This run uses the IHP SG13G2 PDK with a modified .lib file. The gates' delay, capacitance and power values were changed, so the results differ from those of the original IHP SG13G2. The other PDK files (.lef, .gds, wire RC) are unchanged.

**src/rtl/xvk_fifo_pkg.sv**
```systemverilog
// xvk_fifo_pkg: shared width helpers and RAM style constants for the FIFO family
package xvk_fifo_pkg;
  localparam RAM_DISTRIBUTED = "DISTRIBUTED";
  localparam RAM_BLOCK = "BLOCK";
  localparam RAM_ULTRA = "ULTRA";
  function automatic int chw(input int n);
    return (n > 1) ? $clog2(n) : 1;
  endfunction
  function automatic int cw(input int depth);
    return $clog2(depth) + 1;
  endfunction
endpackage

```
**src/rtl/xvk_mc_fifo_if.sv**
```systemverilog
// xvk_mc_fifo_if: write, read, control and status bundle of the multi-channel FIFO
interface xvk_mc_fifo_if import xvk_fifo_pkg::*; #(
  parameter int WIDTH = 16,
  parameter int DEPTH = 32,
  parameter int NUM_CH = 4
);
  localparam int CHW = chw(NUM_CH);
  localparam int CW = cw(DEPTH);
  logic wr_en;
  logic [CHW-1:0] wr_ch;
  logic [WIDTH-1:0] din;
  logic rd_en;
  logic [CHW-1:0] rd_ch;
  logic [WIDTH-1:0] dout;
  logic dout_vld;
  logic [CHW-1:0] dout_ch;
  logic [NUM_CH-1:0] flush;
  logic err_clr;
  logic [NUM_CH-1:0] full, empty, prog_full;
  logic [NUM_CH*CW-1:0] count;
  logic [NUM_CH-1:0] overflow, underflow;
  modport master (
    output wr_en, wr_ch, din, rd_en, rd_ch, flush, err_clr,
    input dout, dout_vld, dout_ch, full, empty, prog_full, count, overflow, underflow
  );
  modport slave (
    input wr_en, wr_ch, din, rd_en, rd_ch, flush, err_clr,
    output dout, dout_vld, dout_ch, full, empty, prog_full, count, overflow, underflow
  );
endinterface

```
**src/rtl/xvk_sdp_ram.sv**
```systemverilog
// xvk_sdp_ram: simple dual-port RAM with registered read; the read register resets, the array does not
module xvk_sdp_ram import xvk_fifo_pkg::*; #(
  parameter int WIDTH = 16,
  parameter int AW = 7,
  parameter RAM_TYPE = RAM_BLOCK
) (
  input  logic clk,
  input  logic rst,
  input  logic we,
  input  logic [AW-1:0] waddr,
  input  logic [WIDTH-1:0] wdata,
  input  logic re,
  input  logic [AW-1:0] raddr,
  output logic [WIDTH-1:0] rdata
);
  if (RAM_TYPE == RAM_ULTRA) begin : g_ultra
    (* ram_style = "ultra" *) logic [WIDTH-1:0] mem [0:(1<<AW)-1];
    always_ff @(posedge clk) begin
      if (we) mem[waddr] <= wdata;
      if (rst) rdata <= '0;
      else if (re) rdata <= mem[raddr];
    end
  end else if (RAM_TYPE == RAM_DISTRIBUTED) begin : g_dist
    (* ram_style = "distributed" *) logic [WIDTH-1:0] mem [0:(1<<AW)-1];
    always_ff @(posedge clk) begin
      if (we) mem[waddr] <= wdata;
      if (rst) rdata <= '0;
      else if (re) rdata <= mem[raddr];
    end
  end else begin : g_block
    (* ram_style = "block" *) logic [WIDTH-1:0] mem [0:(1<<AW)-1];
    always_ff @(posedge clk) begin
      if (we) mem[waddr] <= wdata;
      if (rst) rdata <= '0;
      else if (re) rdata <= mem[raddr];
    end
  end
endmodule

```
**src/rtl/xvk_mc_fifo.sv**
```systemverilog
// xvk_mc_fifo: NUM_CH independent FIFOs sharing one RAM addressed {channel, pointer}
module xvk_mc_fifo import xvk_fifo_pkg::*; #(
  parameter int WIDTH = 16,
  parameter int DEPTH = 32,
  parameter int NUM_CH = 4,
  parameter int PROG_FULL = 30,
  parameter RAM_TYPE = RAM_BLOCK
) (
  input logic clk,
  input logic rst,
  xvk_mc_fifo_if.slave bus
);
  localparam int CHW = chw(NUM_CH);
  localparam int CW = cw(DEPTH);
  localparam int PW = $clog2(DEPTH);
  localparam logic [CW-1:0] DEPTH_C = CW'(DEPTH);
  localparam logic [CW-1:0] PF_C = CW'(PROG_FULL);
  if (DEPTH < 2 || (DEPTH & (DEPTH - 1)) != 0) begin : g_bad_depth
    $fatal(1, "xvk_mc_fifo: DEPTH must be a power of two >= 2");
  end
  if (PROG_FULL < 1 || PROG_FULL > DEPTH) begin : g_bad_prog_full
    $fatal(1, "xvk_mc_fifo: PROG_FULL must be within 1..DEPTH");
  end
  logic [NUM_CH-1:0][PW-1:0] wr_ptr, rd_ptr;
  logic [NUM_CH-1:0][CW-1:0] cnt;
  logic [NUM_CH-1:0] wr_hit, rd_hit, ovf_set, udf_set;
  logic wr_ok, rd_ok;
  logic [WIDTH-1:0] rdata;
  // flags are masked while in reset so the status looks cleared before the first edge
  always_comb begin
    bus.empty = '0;
    bus.full = '0;
    bus.prog_full = '0;
    for (int c = 0; c < NUM_CH; c++) begin
      bus.empty[c] = rst || cnt[c] == '0;
      bus.full[c] = !rst && cnt[c] == DEPTH_C;
      bus.prog_full[c] = !rst && cnt[c] >= PF_C;
    end
  end
  assign bus.count = cnt;
  assign bus.dout = rdata;
  assign wr_ok = !rst && bus.wr_en && !bus.full[bus.wr_ch] && !bus.flush[bus.wr_ch];
  assign rd_ok = !rst && bus.rd_en && !bus.empty[bus.rd_ch] && !bus.flush[bus.rd_ch];
  assign wr_hit = wr_ok ? NUM_CH'(1) << bus.wr_ch : '0;
  assign rd_hit = rd_ok ? NUM_CH'(1) << bus.rd_ch : '0;
  assign ovf_set = (bus.wr_en && bus.full[bus.wr_ch] && !bus.flush[bus.wr_ch]) ? NUM_CH'(1) << bus.wr_ch : '0;
  assign udf_set = (!rst && bus.rd_en && bus.empty[bus.rd_ch] && !bus.flush[bus.rd_ch]) ? NUM_CH'(1) << bus.rd_ch : '0;
  always_ff @(posedge clk) begin
    if (rst) begin
      wr_ptr <= '0;
      rd_ptr <= '0;
      cnt <= '0;
      bus.dout_vld <= 1'b0;
      bus.dout_ch <= '0;
      bus.overflow <= '0;
      bus.underflow <= '0;
    end else begin
      for (int c = 0; c < NUM_CH; c++) begin
        if (bus.flush[c]) begin
          wr_ptr[c] <= '0;
          rd_ptr[c] <= '0;
          cnt[c] <= '0;
        end else begin
          wr_ptr[c] <= wr_ptr[c] + PW'(wr_hit[c]);
          rd_ptr[c] <= rd_ptr[c] + PW'(rd_hit[c]);
          cnt[c] <= cnt[c] + CW'(wr_hit[c]) - CW'(rd_hit[c]);
        end
      end
      bus.dout_vld <= rd_ok;
      if (rd_ok) bus.dout_ch <= bus.rd_ch;
      bus.overflow <= (bus.err_clr ? '0 : bus.overflow) | ovf_set;
      bus.underflow <= (bus.err_clr ? '0 : bus.underflow) | udf_set;
    end
  end
  xvk_sdp_ram #(.WIDTH(WIDTH), .AW(CHW + PW), .RAM_TYPE(RAM_TYPE)) u_ram (
    .clk(clk),
    .rst(rst),
    .we(wr_ok),
    .waddr({bus.wr_ch, wr_ptr[bus.wr_ch]}),
    .wdata(bus.din),
    .re(rd_ok),
    .raddr({bus.rd_ch, rd_ptr[bus.rd_ch]}),
    .rdata(rdata)
  );
endmodule

```
**src/flat_wrapper.sv**
```systemverilog
// flat-port wrapper written by rule: the top's interface ports become plain ports
module xvk_mc_fifo_flat import xvk_fifo_pkg::*;
#(
  parameter int WIDTH = 16,
  parameter int DEPTH = 32,
  parameter int NUM_CH = 4,
  parameter int PROG_FULL = 30,
  parameter RAM_TYPE = RAM_BLOCK
)
  (clk, rst, bus_wr_en, bus_wr_ch, bus_din, bus_rd_en, bus_rd_ch, bus_flush, bus_err_clr, bus_dout, bus_dout_vld, bus_dout_ch, bus_full, bus_empty, bus_prog_full, bus_count, bus_overflow, bus_underflow);
  xvk_mc_fifo_if #(.WIDTH(WIDTH), .DEPTH(DEPTH), .NUM_CH(NUM_CH)) bus_i ();
  input logic clk;
  input logic rst;
  input wire logic [$bits(bus_i.wr_en)-1:0] bus_wr_en;
  input wire logic [$bits(bus_i.wr_ch)-1:0] bus_wr_ch;
  input wire logic [$bits(bus_i.din)-1:0] bus_din;
  input wire logic [$bits(bus_i.rd_en)-1:0] bus_rd_en;
  input wire logic [$bits(bus_i.rd_ch)-1:0] bus_rd_ch;
  input wire logic [$bits(bus_i.flush)-1:0] bus_flush;
  input wire logic [$bits(bus_i.err_clr)-1:0] bus_err_clr;
  output wire logic [$bits(bus_i.dout)-1:0] bus_dout;
  output wire logic [$bits(bus_i.dout_vld)-1:0] bus_dout_vld;
  output wire logic [$bits(bus_i.dout_ch)-1:0] bus_dout_ch;
  output wire logic [$bits(bus_i.full)-1:0] bus_full;
  output wire logic [$bits(bus_i.empty)-1:0] bus_empty;
  output wire logic [$bits(bus_i.prog_full)-1:0] bus_prog_full;
  output wire logic [$bits(bus_i.count)-1:0] bus_count;
  output wire logic [$bits(bus_i.overflow)-1:0] bus_overflow;
  output wire logic [$bits(bus_i.underflow)-1:0] bus_underflow;
  assign bus_i.wr_en = bus_wr_en;
  assign bus_i.wr_ch = bus_wr_ch;
  assign bus_i.din = bus_din;
  assign bus_i.rd_en = bus_rd_en;
  assign bus_i.rd_ch = bus_rd_ch;
  assign bus_i.flush = bus_flush;
  assign bus_i.err_clr = bus_err_clr;
  assign bus_dout = bus_i.dout;
  assign bus_dout_vld = bus_i.dout_vld;
  assign bus_dout_ch = bus_i.dout_ch;
  assign bus_full = bus_i.full;
  assign bus_empty = bus_i.empty;
  assign bus_prog_full = bus_i.prog_full;
  assign bus_count = bus_i.count;
  assign bus_overflow = bus_i.overflow;
  assign bus_underflow = bus_i.underflow;
  xvk_mc_fifo #(.WIDTH(WIDTH), .DEPTH(DEPTH), .NUM_CH(NUM_CH), .PROG_FULL(PROG_FULL), .RAM_TYPE(RAM_TYPE)) u_core (.clk(clk), .rst(rst), .bus(bus_i));
endmodule
```
**config.mk**
```make
export PLATFORM = ihp-sg13g2
export DESIGN_NAME = xvk_mc_fifo_flat
export DESIGN_NICKNAME = d
export VERILOG_FILES = /design/src/rtl/xvk_fifo_pkg.sv /design/src/rtl/xvk_mc_fifo_if.sv /design/src/rtl/xvk_sdp_ram.sv /design/src/rtl/xvk_mc_fifo.sv /design/src/flat_wrapper.sv
export SDC_FILE = /design/constraint.sdc
export NUM_CORES = 2
export LEC_CHECK = 0
export BUFFER_PORTS_ARGS = -buffer_cell sg13g2_buf_2
export CAP_MARGIN = 20
export CELL_PAD_IN_SITES_DETAIL_PLACEMENT = 0
export CELL_PAD_IN_SITES_GLOBAL_PLACEMENT = 1
export CORE_UTILIZATION = 50
export CTS_BUF_LIST = sg13g2_buf_4
export DETAILED_ROUTE_END_ITERATION = 10
export GPL_TIMING_DRIVEN = 0
export LIB_FILES = /design/modified/sg13g2_stdcell_typ_1p20V_25C.lib
export PLACE_DENSITY = 0.86
export SLEW_MARGIN = 20
export SYNTH_ARGS = -nofsm -noshare
export SYNTH_HDL_FRONTEND = slang
export SYNTH_SLANG_ARGS = --single-unit
```
**constraint.sdc**
```tcl
create_clock -name clk -period 3.6 [get_ports clk]
set_input_delay 0.54 -clock clk [delete_from_list [all_inputs] [get_ports clk]]
set_output_delay 0.54 -clock clk [all_outputs]
set_load 0.02 [all_outputs]
```
**ihp-sg13g2_excerpts/config.mk**
```make
# Some lines of ihp-sg13g2/config.mk
# A value set with ?= is a default, which the design's own settings replace.
export DONT_USE_CELLS += \
sg13g2_lgcp_1 \
sg13g2_sighold \
sg13g2_slgcp_1 \
sg13g2_dfrbp_2
export MIN_ROUTING_LAYER    ?= Metal2
export MAX_ROUTING_LAYER    ?= Metal5
```
**ihp-sg13g2_excerpts/tech.lef**
```lef
# Some lines of ihp-sg13g2/lef/sg13g2_tech.lef
LAYER Metal2
  TYPE ROUTING ;
  DIRECTION VERTICAL ;
  PITCH 0.48 ;
  WIDTH 0.20 ;
END Metal2
LAYER Metal3
  TYPE ROUTING ;
  DIRECTION HORIZONTAL ;
  PITCH 0.42 ;
  WIDTH 0.20 ;
END Metal3
LAYER Metal4
  TYPE ROUTING ;
  DIRECTION VERTICAL ;
  PITCH 0.48 ;
  WIDTH 0.20 ;
END Metal4
LAYER Metal5
  TYPE ROUTING ;
  DIRECTION HORIZONTAL ;
  PITCH 0.42 ;
  WIDTH 0.20 ;
END Metal5
# Some lines of ihp-sg13g2/lef/sg13g2_stdcell.lef
SITE CoreSite
  CLASS CORE ;
  SIZE 0.48 BY 3.78 ;
END CoreSite
```
**ihp-sg13g2_excerpts/setRC.tcl**
```tcl
# Some lines of ihp-sg13g2/setRC.tcl
# kohm/um and pF/um, for estimates until the routed wires are extracted.
set_layer_rc -layer Metal2 -resistance 2.53519E-03 -capacitance 1.69121E-04
set_layer_rc -layer Metal3 -resistance 1.54329E-03 -capacitance 1.82832E-04
set_layer_rc -layer Metal4 -resistance 6.31424E-04 -capacitance 1.66454E-04
set_layer_rc -layer Metal5 -resistance 6.84051E-04 -capacitance 8.57431E-05
set_wire_rc -signal -resistance 2.07259E-03 -capacitance 1.73072E-04
set_wire_rc -clock -resistance 2.48603E-03 -capacitance 1.44812E-04
```
**ihp-sg13g2_excerpts/modified/cells.lib**
```liberty
/* modified .lib (not the original values) */
/* An excerpt, not the whole library; the values are the modified ones that the flow read. Cells:
   for some kinds of gate, the type with the most instances after synthesis. It also covers part of
   the worst setup path after synthesis. Delay tables are given for some arcs of that path, cut to
   the rows and columns near its slews and loads. Of an arc's conditions, only those that set its
   delay on the path are kept. The other tables are samples, cut to their first index points.
   Everything else is left out. */
/* /design/modified/sg13g2_stdcell_typ_1p20V_25C.lib (modified) */
library (sg13g2_stdcell_typ_1p20V_25C) {
  delay_model : table_lookup;
  capacitive_load_unit (1,pf);
  leakage_power_unit : "1pW";
  time_unit : "1ns";
  voltage_unit : "1V";
  nom_voltage : 1.2;
  power_lut_template (POWER_7x7ds1) {
    variable_1 : input_transition_time;
    variable_2 : total_output_net_capacitance;
  }
  lu_table_template (TIMING_DELAY_7x7ds1) {
    variable_1 : input_net_transition;
    variable_2 : total_output_net_capacitance;
  }
  power_lut_template (passive_POWER_7x1ds1) {
    variable_1 : input_transition_time;
  }
  cell (sg13g2_a221oi_1) {
    area : 14.5152;
    pin (Y) {
      direction : "output";
      function : "!((A1*A2)+(B1*B2)+C1)";
      timing () {
        related_pin : "A2";
        timing_sense : negative_unate;
        timing_type : combinational;
        when : "(A1 * B1 * !B2 * !C1)";
        cell_rise (TIMING_DELAY_7x7ds1) {
          index_1 ("0.0186, 0.0966");
          index_2 ("0.001, 0.0234");
          values ( \
            "0.0652416, 0.175053", \
            "0.0818884, 0.192392" \
          );
        }
      }
      timing () {
        related_pin : "C1";
        timing_sense : negative_unate;
        timing_type : combinational;
        when : "(!A1 * !A2 * B1 * !B2)";
        cell_rise (TIMING_DELAY_7x7ds1) {
          index_1 ("0.0186, 0.0966, 0.174");
          index_2 ("0.001, 0.0234, 0.039");
          values ( \
            "0.0334595, 0.125337, 0.187933", \
            "0.0490784, 0.143099, 0.205969", \
            "0.0601106, 0.160736, 0.223543" \
          );
        }
      }
    }
    pin (A1) {
      direction : "input";
      capacitance : 0.00329287;
      rise_capacitance : 0.00326479;
      fall_capacitance : 0.00332095;
    }
    pin (A2) {
      direction : "input";
      capacitance : 0.00333274;
      rise_capacitance : 0.00338634;
      fall_capacitance : 0.00327915;
    }
    pin (B1) {
      direction : "input";
      capacitance : 0.00324623;
      rise_capacitance : 0.00323699;
      fall_capacitance : 0.00325546;
    }
    pin (B2) {
      direction : "input";
      capacitance : 0.00335285;
      rise_capacitance : 0.00342463;
      fall_capacitance : 0.00328109;
    }
    pin (C1) {
      direction : "input";
      capacitance : 0.00317005;
      rise_capacitance : 0.00325604;
      fall_capacitance : 0.00308406;
    }
  }
  cell (sg13g2_a22oi_1) {
    area : 10.8486;
    cell_leakage_power : 74.9871;
    pin (Y) {
      direction : "output";
      function : "!((A1*A2)+(B1*B2))";
    }
    pin (A1) {
      direction : "input";
      capacitance : 0.00344501;
      rise_capacitance : 0.00341943;
      fall_capacitance : 0.00347058;
    }
    pin (A2) {
      direction : "input";
      capacitance : 0.00343622;
      rise_capacitance : 0.00349324;
      fall_capacitance : 0.00337921;
    }
    pin (B1) {
      direction : "input";
      capacitance : 0.00337204;
      rise_capacitance : 0.00352431;
      fall_capacitance : 0.00321978;
    }
    pin (B2) {
      direction : "input";
      capacitance : 0.00334708;
      rise_capacitance : 0.00341746;
      fall_capacitance : 0.00327672;
    }
  }
  cell (sg13g2_and3_1) {
    area : 12.7008;
    cell_leakage_power : 57.1982;
    pin (X) {
      direction : "output";
      function : "(A*B*C)";
      timing () {
        related_pin : "A";
        timing_sense : positive_unate;
        timing_type : combinational;
        cell_rise (TIMING_DELAY_7x7ds1) {
          index_1 ("0.0186, 0.0966, 0.174");
          index_2 ("0.001, 0.0234");
          values ( \
            "0.0827084, 0.152267", \
            "0.111964, 0.181993", \
            "0.133261, 0.204702" \
          );
        }
      }
    }
    pin (A) {
      direction : "input";
      capacitance : 0.00306822;
      rise_capacitance : 0.00305961;
      fall_capacitance : 0.00307682;
    }
    pin (B) {
      direction : "input";
      capacitance : 0.00304244;
      rise_capacitance : 0.0030934;
      fall_capacitance : 0.00299147;
    }
    pin (C) {
      direction : "input";
      capacitance : 0.0030522;
      rise_capacitance : 0.0031177;
      fall_capacitance : 0.0029867;
    }
  }
  cell (sg13g2_buf_1) {
    area : 7.2576;
    cell_leakage_power : 63.9839;
    pin (X) {
      direction : "output";
      function : "A";
    }
    pin (A) {
      direction : "input";
      capacitance : 0.00233129;
      rise_capacitance : 0.00236151;
      fall_capacitance : 0.00230107;
    }
  }
  cell (sg13g2_buf_4) {
    area : 14.5152;
    pin (X) {
      direction : "output";
      function : "A";
      timing () {
        related_pin : "A";
        timing_sense : positive_unate;
        timing_type : combinational;
        cell_rise (TIMING_DELAY_7x7ds1) {
          index_1 ("0.0186, 0.0966");
          index_2 ("0.001, 0.0936, 0.156, 0.2592");
          values ( \
            "0.0425176, 0.0878832, 0.114296, 0.157391", \
            "0.0675372, 0.113612, 0.139888, 0.183074" \
          );
        }
        cell_fall (TIMING_DELAY_7x7ds1) {
          index_1 ("0.0186, 0.0966, 0.174");
          index_2 ("0.001, 0.0936");
          values ( \
            "0.0374668, 0.0759876", \
            "0.0599071, 0.099033", \
            "0.074715, 0.115093" \
          );
        }
      }
    }
    pin (A) {
      direction : "input";
      capacitance : 0.00381321;
      rise_capacitance : 0.00397498;
      fall_capacitance : 0.00365146;
    }
  }
  cell (sg13g2_buf_8) {
    area : 23.5872;
    pin (X) {
      direction : "output";
      function : "A";
      timing () {
        related_pin : "A";
        timing_sense : positive_unate;
        timing_type : combinational;
        cell_rise (TIMING_DELAY_7x7ds1) {
          index_1 ("0.0186, 0.0966");
          index_2 ("0.001, 0.1872");
          values ( \
            "0.0335222, 0.0772266", \
            "0.0562071, 0.100617" \
          );
        }
      }
    }
    pin (A) {
      direction : "input";
      capacitance : 0.00882275;
      rise_capacitance : 0.00897012;
      fall_capacitance : 0.0086754;
    }
  }
  cell (sg13g2_dfrbpq_1) {
    area : 48.9888;
    cell_leakage_power : 234.837;
    pin (Q) {
      direction : "output";
      function : "IQ";
      timing () {
        related_pin : "CLK";
        timing_sense : non_unate;
        timing_type : rising_edge;
        cell_rise (TIMING_DELAY_7x7ds1) {
          index_1 ("0.0186, 0.0966, 0.174");
          index_2 ("0.001, 0.0234, 0.039");
          values ( \
            "0.12505, 0.177245, 0.211898", \
            "0.155106, 0.207762, 0.242507", \
            "0.175642, 0.2282, 0.262937" \
          );
        }
      }
    }
    pin (CLK) {
      direction : "input";
      capacitance : 0.00285277;
      rise_capacitance : 0.00305843;
      fall_capacitance : 0.00261283;
      internal_power () {
        rise_power (passive_POWER_7x1ds1) {
          index_1 ("0.0186, 0.0966");
          values ( \
            "0.0106049, 0.0102341" \
          );
        }
      }
    }
    pin (D) {
      direction : "input";
      capacitance : 0.00146221;
      rise_capacitance : 0.00145182;
      fall_capacitance : 0.00147261;
    }
    pin (RESET_B) {
      direction : "input";
      capacitance : 0.00523926;
      rise_capacitance : 0.00524949;
      fall_capacitance : 0.00523073;
    }
    ff (IQ,IQN) {
      clear : "RESET_B'";
      clocked_on : "CLK";
      next_state : "D";
    }
  }
  cell (sg13g2_inv_1) {
    area : 5.4432;
    cell_leakage_power : 34.6518;
    pin (Y) {
      direction : "output";
      function : "!(A)";
      timing () {
        related_pin : "A";
        timing_sense : negative_unate;
        timing_type : combinational;
        cell_rise (TIMING_DELAY_7x7ds1) {
          index_1 ("0.0186, 0.0966");
          index_2 ("0.001, 0.0234");
          values ( \
            "0.0123388, 0.0509381", \
            "0.0239, 0.0764274" \
          );
        }
      }
    }
    pin (A) {
      direction : "input";
      capacitance : 0.00272408;
      rise_capacitance : 0.00277324;
      fall_capacitance : 0.00267492;
    }
  }
  cell (sg13g2_mux2_1) {
    area : 18.144;
    cell_leakage_power : 140.413;
    pin (X) {
      direction : "output";
      function : "(!S*A0)+(S*A1)";
      internal_power () {
        related_pin : "S";
        rise_power (POWER_7x7ds1) {
          index_1 ("0.0186, 0.0966");
          index_2 ("0.001, 0.0234");
          values ( \
            "0.00998445, 0.0104031", \
            "0.00988397, 0.0102814" \
          );
        }
      }
    }
    pin (A0) {
      direction : "input";
      capacitance : 0.00289177;
      rise_capacitance : 0.00293593;
      fall_capacitance : 0.0028476;
    }
    pin (A1) {
      direction : "input";
      capacitance : 0.00299999;
      rise_capacitance : 0.00304398;
      fall_capacitance : 0.00295601;
    }
    pin (S) {
      direction : "input";
      capacitance : 0.00525232;
      rise_capacitance : 0.00530045;
      fall_capacitance : 0.00520419;
    }
  }
  cell (sg13g2_mux4_1) {
    area : 38.1024;
    pin (X) {
      direction : "output";
      function : "(A0*(!S0*!S1))+(A1*(S0*!S1))+(A2*(!S0*S1))+(A3*(S0*S1))";
      timing () {
        related_pin : "S0";
        timing_sense : negative_unate;
        timing_type : combinational;
        when : "(A2 * !A3 * S1)";
        cell_rise (TIMING_DELAY_7x7ds1) {
          index_1 ("0.0186, 0.0966, 0.174");
          index_2 ("0.001, 0.0234");
          values ( \
            "0.158201, 0.230762", \
            "0.191772, 0.264626", \
            "0.214413, 0.286896" \
          );
        }
      }
    }
    pin (A0) {
      direction : "input";
      capacitance : 0.0028937;
      rise_capacitance : 0.00293892;
      fall_capacitance : 0.00284848;
    }
    pin (A1) {
      direction : "input";
      capacitance : 0.00287013;
      rise_capacitance : 0.00291257;
      fall_capacitance : 0.0028277;
    }
    pin (A2) {
      direction : "input";
      capacitance : 0.00289229;
      rise_capacitance : 0.00293571;
      fall_capacitance : 0.00284887;
    }
    pin (A3) {
      direction : "input";
      capacitance : 0.00295652;
      rise_capacitance : 0.00299873;
      fall_capacitance : 0.00291431;
    }
    pin (S0) {
      direction : "input";
      capacitance : 0.00857873;
      rise_capacitance : 0.0102239;
      fall_capacitance : 0.00693358;
    }
    pin (S1) {
      direction : "input";
      capacitance : 0.00521877;
      rise_capacitance : 0.00527623;
      fall_capacitance : 0.00516131;
    }
  }
  cell (sg13g2_nand2_1) {
    area : 7.2576;
    cell_leakage_power : 51.9972;
    pin (Y) {
      direction : "output";
      function : "!(A*B)";
      internal_power () {
        related_pin : "B";
        rise_power (POWER_7x7ds1) {
          index_1 ("0.0186, 0.0966");
          index_2 ("0.001, 0.0234");
          values ( \
            "0.00191815, 0.00206323", \
            "0.00176814, 0.00192937" \
          );
        }
      }
    }
    pin (A) {
      direction : "input";
      capacitance : 0.00285707;
      rise_capacitance : 0.00289836;
      fall_capacitance : 0.00281578;
    }
    pin (B) {
      direction : "input";
      capacitance : 0.00294834;
      rise_capacitance : 0.00306507;
      fall_capacitance : 0.0028316;
    }
  }
  cell (sg13g2_nand4_1) {
    area : 10.8864;
    pin (Y) {
      direction : "output";
      function : "!(A*B*C*D)";
      timing () {
        related_pin : "C";
        timing_sense : negative_unate;
        timing_type : combinational;
        cell_fall (TIMING_DELAY_7x7ds1) {
          index_1 ("0.0186, 0.0966");
          index_2 ("0.001, 0.0234, 0.039");
          values ( \
            "0.0625599, 0.20312, 0.299901", \
            "0.0828236, 0.226811, 0.323921" \
          );
        }
      }
    }
    pin (A) {
      direction : "input";
      capacitance : 0.00284232;
      rise_capacitance : 0.00287345;
      fall_capacitance : 0.00281118;
    }
    pin (B) {
      direction : "input";
      capacitance : 0.00298024;
      rise_capacitance : 0.00307591;
      fall_capacitance : 0.00288455;
    }
    pin (C) {
      direction : "input";
      capacitance : 0.00299878;
      rise_capacitance : 0.00310704;
      fall_capacitance : 0.00289052;
    }
    pin (D) {
      direction : "input";
      capacitance : 0.00296935;
      rise_capacitance : 0.00309006;
      fall_capacitance : 0.00284865;
    }
  }
  cell (sg13g2_nor2_1) {
    area : 7.2576;
    cell_leakage_power : 52.2418;
    pin (Y) {
      direction : "output";
      function : "!(A+B)";
      timing () {
        related_pin : "A";
        timing_sense : negative_unate;
        timing_type : combinational;
        cell_rise (TIMING_DELAY_7x7ds1) {
          index_1 ("0.0186, 0.0966");
          index_2 ("0.001, 0.0234, 0.039");
          values ( \
            "0.0310414, 0.127959, 0.194395", \
            "0.0485518, 0.15099, 0.21765" \
          );
        }
      }
    }
    pin (A) {
      direction : "input";
      capacitance : 0.00331434;
      rise_capacitance : 0.00328328;
      fall_capacitance : 0.00334541;
    }
    pin (B) {
      direction : "input";
      capacitance : 0.00318178;
      rise_capacitance : 0.00326212;
      fall_capacitance : 0.00310142;
    }
  }
  cell (sg13g2_o21ai_1) {
    area : 9.072;
    cell_leakage_power : 72.1848;
    pin (Y) {
      direction : "output";
      function : "!((A1+A2)*B1)";
      timing () {
        related_pin : "A1";
        timing_sense : negative_unate;
        timing_type : combinational;
        cell_rise (TIMING_DELAY_7x7ds1) {
          index_1 ("0.0186, 0.0966");
          index_2 ("0.001, 0.0234");
          values ( \
            "0.0701836, 0.234808", \
            "0.100116, 0.268834" \
          );
        }
      }
    }
    pin (A1) {
      direction : "input";
      capacitance : 0.00306811;
      rise_capacitance : 0.0031524;
      fall_capacitance : 0.00298382;
    }
    pin (A2) {
      direction : "input";
      capacitance : 0.00303995;
      rise_capacitance : 0.00321006;
      fall_capacitance : 0.00286983;
    }
    pin (B1) {
      direction : "input";
      capacitance : 0.00292076;
      rise_capacitance : 0.00300265;
      fall_capacitance : 0.00283887;
    }
  }
  cell (sg13g2_or3_1) {
    area : 12.7008;
    cell_leakage_power : 84.1269;
    pin (X) {
      direction : "output";
      function : "(A+B+C)";
      timing () {
        related_pin : "A";
        timing_sense : positive_unate;
        timing_type : combinational;
        cell_rise (TIMING_DELAY_7x7ds1) {
          index_1 ("0.0186, 0.0966, 0.174");
          index_2 ("0.001, 0.0234, 0.039");
          values ( \
            "0.0419617, 0.0859281, 0.11434", \
            "0.0685373, 0.11276, 0.141146", \
            "0.0866053, 0.131538, 0.159899" \
          );
        }
      }
    }
    pin (A) {
      direction : "input";
      capacitance : 0.002698;
      rise_capacitance : 0.002709;
      fall_capacitance : 0.00268701;
    }
    pin (B) {
      direction : "input";
      capacitance : 0.00262874;
      rise_capacitance : 0.00266696;
      fall_capacitance : 0.00259052;
    }
    pin (C) {
      direction : "input";
      capacitance : 0.0024992;
      rise_capacitance : 0.00259937;
      fall_capacitance : 0.00239905;
    }
  }
  cell (sg13g2_tiehi) {
    area : 7.2576;
    cell_leakage_power : 46.4529;
    pin (L_HI) {
      direction : "output";
      function : "1";
    }
  }
  cell (sg13g2_xnor2_1) {
    area : 14.5152;
    cell_leakage_power : 118.808;
    pin (Y) {
      direction : "output";
      function : "!(A^B)";
      timing () {
        related_pin : "A";
        timing_sense : non_unate;
        timing_type : combinational;
        cell_rise (TIMING_DELAY_7x7ds1) {
          index_1 ("0.0186, 0.0966");
          index_2 ("0.001, 0.0234, 0.039");
          values ( \
            "0.0397092, 0.136083, 0.201733", \
            "0.0598146, 0.159566, 0.225482" \
          );
        }
      }
    }
    pin (A) {
      direction : "input";
      capacitance : 0.00489096;
      rise_capacitance : 0.00491983;
      fall_capacitance : 0.00486208;
    }
    pin (B) {
      direction : "input";
      capacitance : 0.00442683;
      rise_capacitance : 0.00444536;
      fall_capacitance : 0.0044083;
    }
  }
}
```
The following results are with the modified .lib, not the original.
Word level (Yosys, flattened, before mapping)
Memory sizes are Yosys's and may differ from the RTL's. A register that Yosys moved wholly into a read port is not among the register bits.
Index checks and enable logic that the tools add are counted.
Word-level totals
  bits in registers: 75
  bits in writable memories: 2048
  output and inout bits: 63
  memories: 1
Memories
  u_core.u_ram.g_block.mem: depth 128, bits a word 16, rd ports 1, clocked after Yosys merged registers in 1, write ports 1, line xvk_sdp_ram.sv:31  | (* ram_style = "block" *) logic [WIDTH-1:0] mem [0:(1<<AW)-1];
Operators by class
  add/subtract/negate cells: 16
  order comparisons: 6
  eq/ne operators: 4
  shifts and indexed selects: 2
  muxes and demuxes: 20
  bitwise gates (word level): 2
  reduce and logical (&&, ||, !) cells: 35
Operators with widths (number)
  $add 5x1->5: 8
  $add 6x1->6: 4
  $eq 6x6->1 const B: 4
  $ge 6x5->1 const B: 4
  $logic_not 6->1: 4
  $mux 4: 6
  $sub 6x1->6: 4
  $bmux 5 s2: 2
  $logic_and 1x1->1: 18
  $mux 5: 2
  $bmux 1 s2: 4
  $or 4x4->4: 2
  $reduce_or 2->1: 4
  $shl 1x2->4 const A: 2
  $lt 2x3->1 const B: 2
  $mux 1: 6
  $logic_not 1->1: 5
  $logic_or 1x1->1: 4

Longest topological paths before layout
  word-level depth: 10
  mapped depth: 14
  mapped depth without buffers: 8

By module
Synthesis repeated with hierarchy kept, for this count alone.
Second synthesis, totals
  cell total of the unflattened synthesis: 6567
  area total of the unflattened synthesis: 184372.1 µm²
By module, submodules not included
  xvk_sdp_ram: times used 1, cells each 6071, area an instance 176158.5 µm²
  xvk_mc_fifo: times used 1, cells each 496, area an instance 8213.6 µm²

Least setup slack after synthesis
No wires, ideal clock.
  kind: input-to-reg
  start point: input port bus_rd_ch[0]
  end point: register u_core.u_ram.rdata[0] (read register of u_core.u_ram.g_block.mem)
  data arrival time: 1.548 ns
  path slack: 1.958 ns
  stages: 12
  cell sequence: buf_4 mux4_1 buf_4 buf_8 buf_4 buf_8 buf_4 mux4_1 a221oi_1 nand4_1 a221oi_1 a21oi_1
On the way
  cells in the longest elaborated chain, start to end: 5
  elaborated cells on any way between the ends: 10
  those cells by class: mux: 6; reduce/logical: 4
Ends and longest elaborated chain
  start: declaration: line flat_wrapper.sv:18  | input wire logic [$bits(bus_i.rd_ch)-1:0] bus_rd_ch;
  $bmux 1 s2: line xvk_mc_fifo.sv:43  | assign rd_ok = !rst && bus.rd_en && !bus.empty[bus.rd_ch] && !bus.flush[bus.rd_ch];
  $mux 1 (implied by the code): line xvk_mc_fifo.sv:43
  $logic_not 1->1: line xvk_mc_fifo.sv:43
  $logic_and 1x1->1 (2 in a row): line xvk_mc_fifo.sv:43
  end: declaration: line xvk_sdp_ram.sv:14  | output logic [WIDTH-1:0] rdata
Parallel ways exist; a longest one is shown, timed or not. The select of a mux whose other input is x is not followed.
A chain may end at the register's enable or synchronous reset.

Final worst setup path
  start point: input port bus_rd_ch[1]
  end point: register u_core.u_ram.rdata[11] (read register of u_core.u_ram.g_block.mem)
The elaborated chain is that of the path after synthesis.

Use of the excerpt's cells after synthesis
Instances and area
  mux2_1: number 2202, area of all instances 39953.1 µm²
  dfrbpq_1: number 2139, area of all instances 104787.0 µm²
  inv_1: number 430, area of all instances 2340.6 µm²
  nand2_1: number 410, area of all instances 2975.6 µm²
  mux4_1: number 392, area of all instances 14936.1 µm²
  buf_1: number 360, area of all instances 2612.7 µm²
  buf_4: number 267, area of all instances 3875.6 µm²
  o21ai_1: number 257, area of all instances 2331.5 µm²
  nor2_1: number 155, area of all instances 1124.9 µm²
  a22oi_1: number 131, area of all instances 1421.2 µm²
  nand4_1: number 87, area of all instances 947.1 µm²
  buf_8: number 64, area of all instances 1509.6 µm²
  xnor2_1: number 37, area of all instances 537.1 µm²
  and3_1: number 36, area of all instances 457.2 µm²
  a221oi_1: number 34, area of all instances 493.5 µm²
  or3_1: number 9, area of all instances 114.3 µm²
  tiehi: number 1, area of all instances 7.3 µm²
  other types (19): number 735, area of all instances 7239.5 µm²
  all cells: number 7746, area of all instances 187663.9 µm²

Worst setup path after synthesis, arc by arc
No wires, ideal clock.
Launch
  kind: input-to-reg
  input arrival: 0.5400 ns
Arcs
  buf_4: pins A to X, edge in and out fall to fall, slew at the input 0.0000 ns, load 0.0385 pF, arc delay 0.0476 ns
  mux4_1: pins S0 to X, edge in and out fall to rise, slew at the input 0.0259 ns, load 0.0040 pF, arc delay 0.1710 ns
  buf_4: pins A to X, edge in and out rise to rise, slew at the input 0.0352 ns, load 0.0478 pF, arc delay 0.0708 ns
  buf_8: pins A to X, edge in and out rise to rise, slew at the input 0.0384 ns, load 0.0291 pF, arc delay 0.0459 ns
  buf_4: pins A to X, edge in and out rise to rise, slew at the input 0.0173 ns, load 0.0603 pF, arc delay 0.0712 ns
  buf_8: pins A to X, edge in and out rise to rise, slew at the input 0.0452 ns, load 0.0534 pF, arc delay 0.0536 ns
  buf_4: pins A to X, edge in and out rise to rise, slew at the input 0.0244 ns, load 0.0973 pF, arc delay 0.0914 ns
  mux4_1: pins S0 to X, edge in and out rise to fall, slew at the input 0.0664 ns, load 0.0033 pF, arc delay 0.2046 ns
  a221oi_1: pins A2 to Y, edge in and out fall to rise, slew at the input 0.0355 ns, load 0.0031 pF, arc delay 0.0792 ns
  nand4_1: pins C to Y, edge in and out rise to fall, slew at the input 0.0601 ns, load 0.0031 pF, arc delay 0.0866 ns
  a221oi_1: pins C1 to Y, edge in and out fall to rise, slew at the input 0.0595 ns, load 0.0034 pF, arc delay 0.0518 ns
  a21oi_1: pins A2 to Y, edge in and out rise to fall, slew at the input 0.0627 ns, load 0.0015 pF, arc delay 0.0342 ns
At the end point
  data arrival time: 1.5478 ns
  required time: 3.5056 ns
  path slack: 1.9578 ns

The following results are with the modified .lib, not the original.
==> out/qor.yml <==
setup_path:
  critical_path_class: "input port to flip-flop"
  timing.critical_path.from_type: "input port"
  timing.reg2reg.setup_slack_ns: 0.17
  cpPeakStageDelay_ns: 0.33
  crit-reg2reg-launch: "u_core.rd_ptr[12]"
  timing.critical_path.arrival_ns: 3.83
  critical_path_peak_fanout: 8
  critPathMostFrequentCell: "buf_1"
  worstSetupEndpointType: "flip-flop"
  crit-reg2reg-capture: "u_core.u_ram.rdata[11]"
  cpMaxStageDelayCell: "buf_1"
  critPathRequiredTime_ns: 3.92
  count_of_cells_along_the_worst_register_to_register_path: 18
  critical_path_cell_sequence: "buf_4 -> buf_1 -> mux4_1 -> buf_4 -> buf_8 -> buf_1 -> buf_8 -> buf_1 -> buf_8 -> buf_2 -> buf_8 -> buf_1 -> buf_4 -> buf_1 -> mux4_1 -> a22oi_1 -> nand4_1 -> nor4_1 -> a21oi_1"
timing:
  timing.final.max_slew_violations: 0
  worst_slack_ns: 0.0903
  setup_total_negative_slack_ns: 0
  fmax_mhz: 285
  timing.slew.headroom_pct: 68.9
  hold_viol_final: 0
  report.final.setup_viol: 0
  hold_worst_slack_ns: 0.221
  fin_skew_ns: 0.0285
  time_the_final_worst_path_needs_with_i_o_delays_and_setup_ns: 3.51
  fanout_violations: 2
  grt_setup_unrepaired: "no"
  timing_worst_slew_pin_value_ns: 0.781
  post-route-period-util_pct: 97.5
cts:
  cts-htree-levels: 6
  cts_setup_buffers: 0
  tritoncts_clock_tree: "built"
  worst_setup_hold_path_clk_slew_ns: 0.03
  clock_tree.root_cell: "buf_4"
  clock_latency_ns: 0.42
  cts_resized: 1
  cts_buffer_depth: 4
  cts_made_buffers: 449
  cts_sinks: 2139
  postCtsHoldBufs: 0
worst_hold_path:
  holdCritPathClass: "flip-flop to flip-flop"
  hold-path-cell-count: 2
  holdPathEnd: "u_core.bus.dout_ch[1]"
  hold_start: "u_core.bus.dout_ch[1]"
layout:
  synthToLayoutAreaGrowth_pct: 15.2
  design.final.nets: 11000
  drive_above_1_share_pct: 10.2
  finalNonFillerCells: 11200
  most_frequent_standard_cell_in_the_layout_excluding_fill_and_tap_cells: "mux2_1"
  layout.cells.most_common_list: "mux2_1 (2,202), dfrbpq_1 (2,139), tiehi (2,139)"
floorplanning:
  nWellTaps: 0
  die_width_um: 648
  top_level_ports: 92
  start_util_pct: 50.4
  core_area_um2: 372000
  placement_rows: 161
  design.die.area_um2: 419000
  die_height_um: 648
place:
  post-dp-hpwl_mm: 486
  preCtsSetupSlack_ns: -0.481
  count_of_buffers_from_port_buffering: 70
  dp_cells: 10600
  globalplace.congestion: 0.577
status:
  failed_checks: "max-fanout violations"
  status: "complete, but fails checks"
route:
  avgViaCountPerCell: 6.69
  route.final.wire_length_mm: 596
  post_detailed_route_wirelength_per_cell_um: 53.0
  drtPass1Iterations: 6
  drc_errors: 0
  via_count: 75300
  ant_nets: 0
  number_of_drc_markers_in_iteration_0: 7566
global_route:
  gr_ovfl_total: 0
  grt_start_max_net_pins: 9
  grt_pass1_wl_mm: 782
  first_global_vias: 73600
  antenna_found_initial: 26
  track_usage_pct: 17.7
yosys:
  synth-warning-count: 1
  synth_cells: 7746
  syn-mean-instance-area_um2: 24.2
  ys_types: 36
  mapped_cell_area_um2: 188000
  yosys_most_used_dff: "dfrbpq_1"
  synth.ff_latch_count: 2139
  sequential_share_of_the_synthesized_area_pct: 55.8
power:
  power_leakage_nw: 8110
  fin_total_pwr_mw: 42.9
  power_per_cell_area_nw_per_um2: 198
  max-vdd-ir-drop_mv: 3.73
run:
  maxCapViolCount: 0
[where the power goes]
group,internal (mW),total (mW),switching (mW)
registers,30.9,31.0,0.0782
clock network,3.70,10.1,6.43
logic,0.484,1.79,1.31
[state kept, by name, summed over array words and instances, names as in the netlist]
signal,flops
u_core.wr_ptr,20
u_core.bus.overflow,4
u_core.u_ram.rdata,16
u_core.bus.dout_ch,2
u_core.bus.underflow,4
u_core.bus.dout_vld,1
u_core.u_ram.g_block.mem,2048
u_core.bus.count,24
u_core.rd_ptr,20
[Yosys cell counts, types with 30 or more instances]
| cell | number | area share (%) |
|---|---|---|
| nand2_1 | 410 | 1.6 |
| buf_4 | 267 | 2.1 |
| a21oi_1 | 73 | 0.35 |
| and3_1 | 36 | 0.24 |
| nor3_1 | 76 | 0.37 |
| nand4_1 | 87 | 0.50 |
| mux4_1 | 392 | 8.0 |
| a221oi_1 | 34 | 0.26 |
| nor2b_1 | 40 | 0.19 |
| buf_1 | 360 | 1.4 |
| and4_1 | 30 | 0.23 |
| buf_8 | 64 | 0.80 |
| nand2b_1 | 67 | 0.32 |
| and2_1 | 36 | 0.17 |
| buf_2 | 208 | 1.0 |
| inv_1 | 430 | 1.2 |
| mux2_1 | 2202 | 21 |
| xnor2_1 | 37 | 0.29 |
| nor2_1 | 155 | 0.60 |
| dfrbpq_1 | 2139 | 56 |
| nand3_1 | 124 | 0.60 |
| o21ai_1 | 257 | 1.2 |
| a22oi_1 | 131 | 0.76 |
[how the worst max path moves through the flow]
| stage | startpoint | to | slack (ns) | cells after the start |
|---|---|---|---|---|
| 6_report | bus_rd_ch[1] | u_core.u_ram.rdata[11] | 0.09 | 19 |
| 2_1_floorplan | bus_rd_ch[0] | u_core.u_ram.rdata[0] | 1.96 | 12 |
| 4_1_cts | u_core.rd_ptr[12] | u_core.u_ram.rdata[11] | 0.20 | 18 |
| 3_5_place_dp | bus_rd_ch[1] | u_core.u_ram.rdata[11] | -0.48 | 19 |
| 5_1_grt | u_core.rd_ptr[12] | u_core.u_ram.rdata[11] | 0.12 | 18 |
| 3_3_place_gp | bus_rd_ch[0] | u_core.u_ram.rdata[0] | 0.89 | 12 |
[through the flow]
stage	util, %	cell area, um^2
floorplan	-	203000
detailed placement	55.9	208000
global placement	54.7	204000
CTS	58.0	216000
global route	58.0	216000
finish	58.1	216000
[layout make-up]
| class | count | area [um^2] |
|---|---|---|
| clock buffer | 457 | 6630 |
| buffer | 900 | 9930 |
| clock inverter | 221 | 1320 |
| tie | 2139 | 15500 |
| inverter | 431 | 2350 |
| sequential | 2139 | 105000 |
| antenna | 10 | 54.4 |
| timing repair buffer | 673 | 5010 |
| multi-input combinational | 4275 | 70600 |
| fill | 18600 | 156000 |
[cells by family (layout without fill, tap and decap cells)]
kind of cell           after synthesis  in the layout  synth area share [%]
multiplexers                      2594           2594                  29.2
flip-flops                        2139           2139                  55.8
buffers and inverters             1331           2682                  6.54
AND/OR/NAND/NOR                   1126           1126                  5.30
AO/OA/AOI/OAI                      508            508                  2.70
XOR/XNOR                            47             47                 0.364
other                                1           2149               0.00387
[routing by layer]
layer	global-route usage (%)	wire length, um
Metal4	3.44	57800
Metal5	1.22	13900
Metal3	29.8	273000
Metal2	37.1	252000
[worst max-delay path, delay by kind of cell]
kind | cells | cell delay (ns)
buffers and inverters | 13 | 2.20
muxes | 2 | 0.40
and+or+nand+nor | 2 | 0.41
AOI/OAI and AO/OA | 2 | 0.19
No activity file was read; power rests on OpenSTA's default activity.
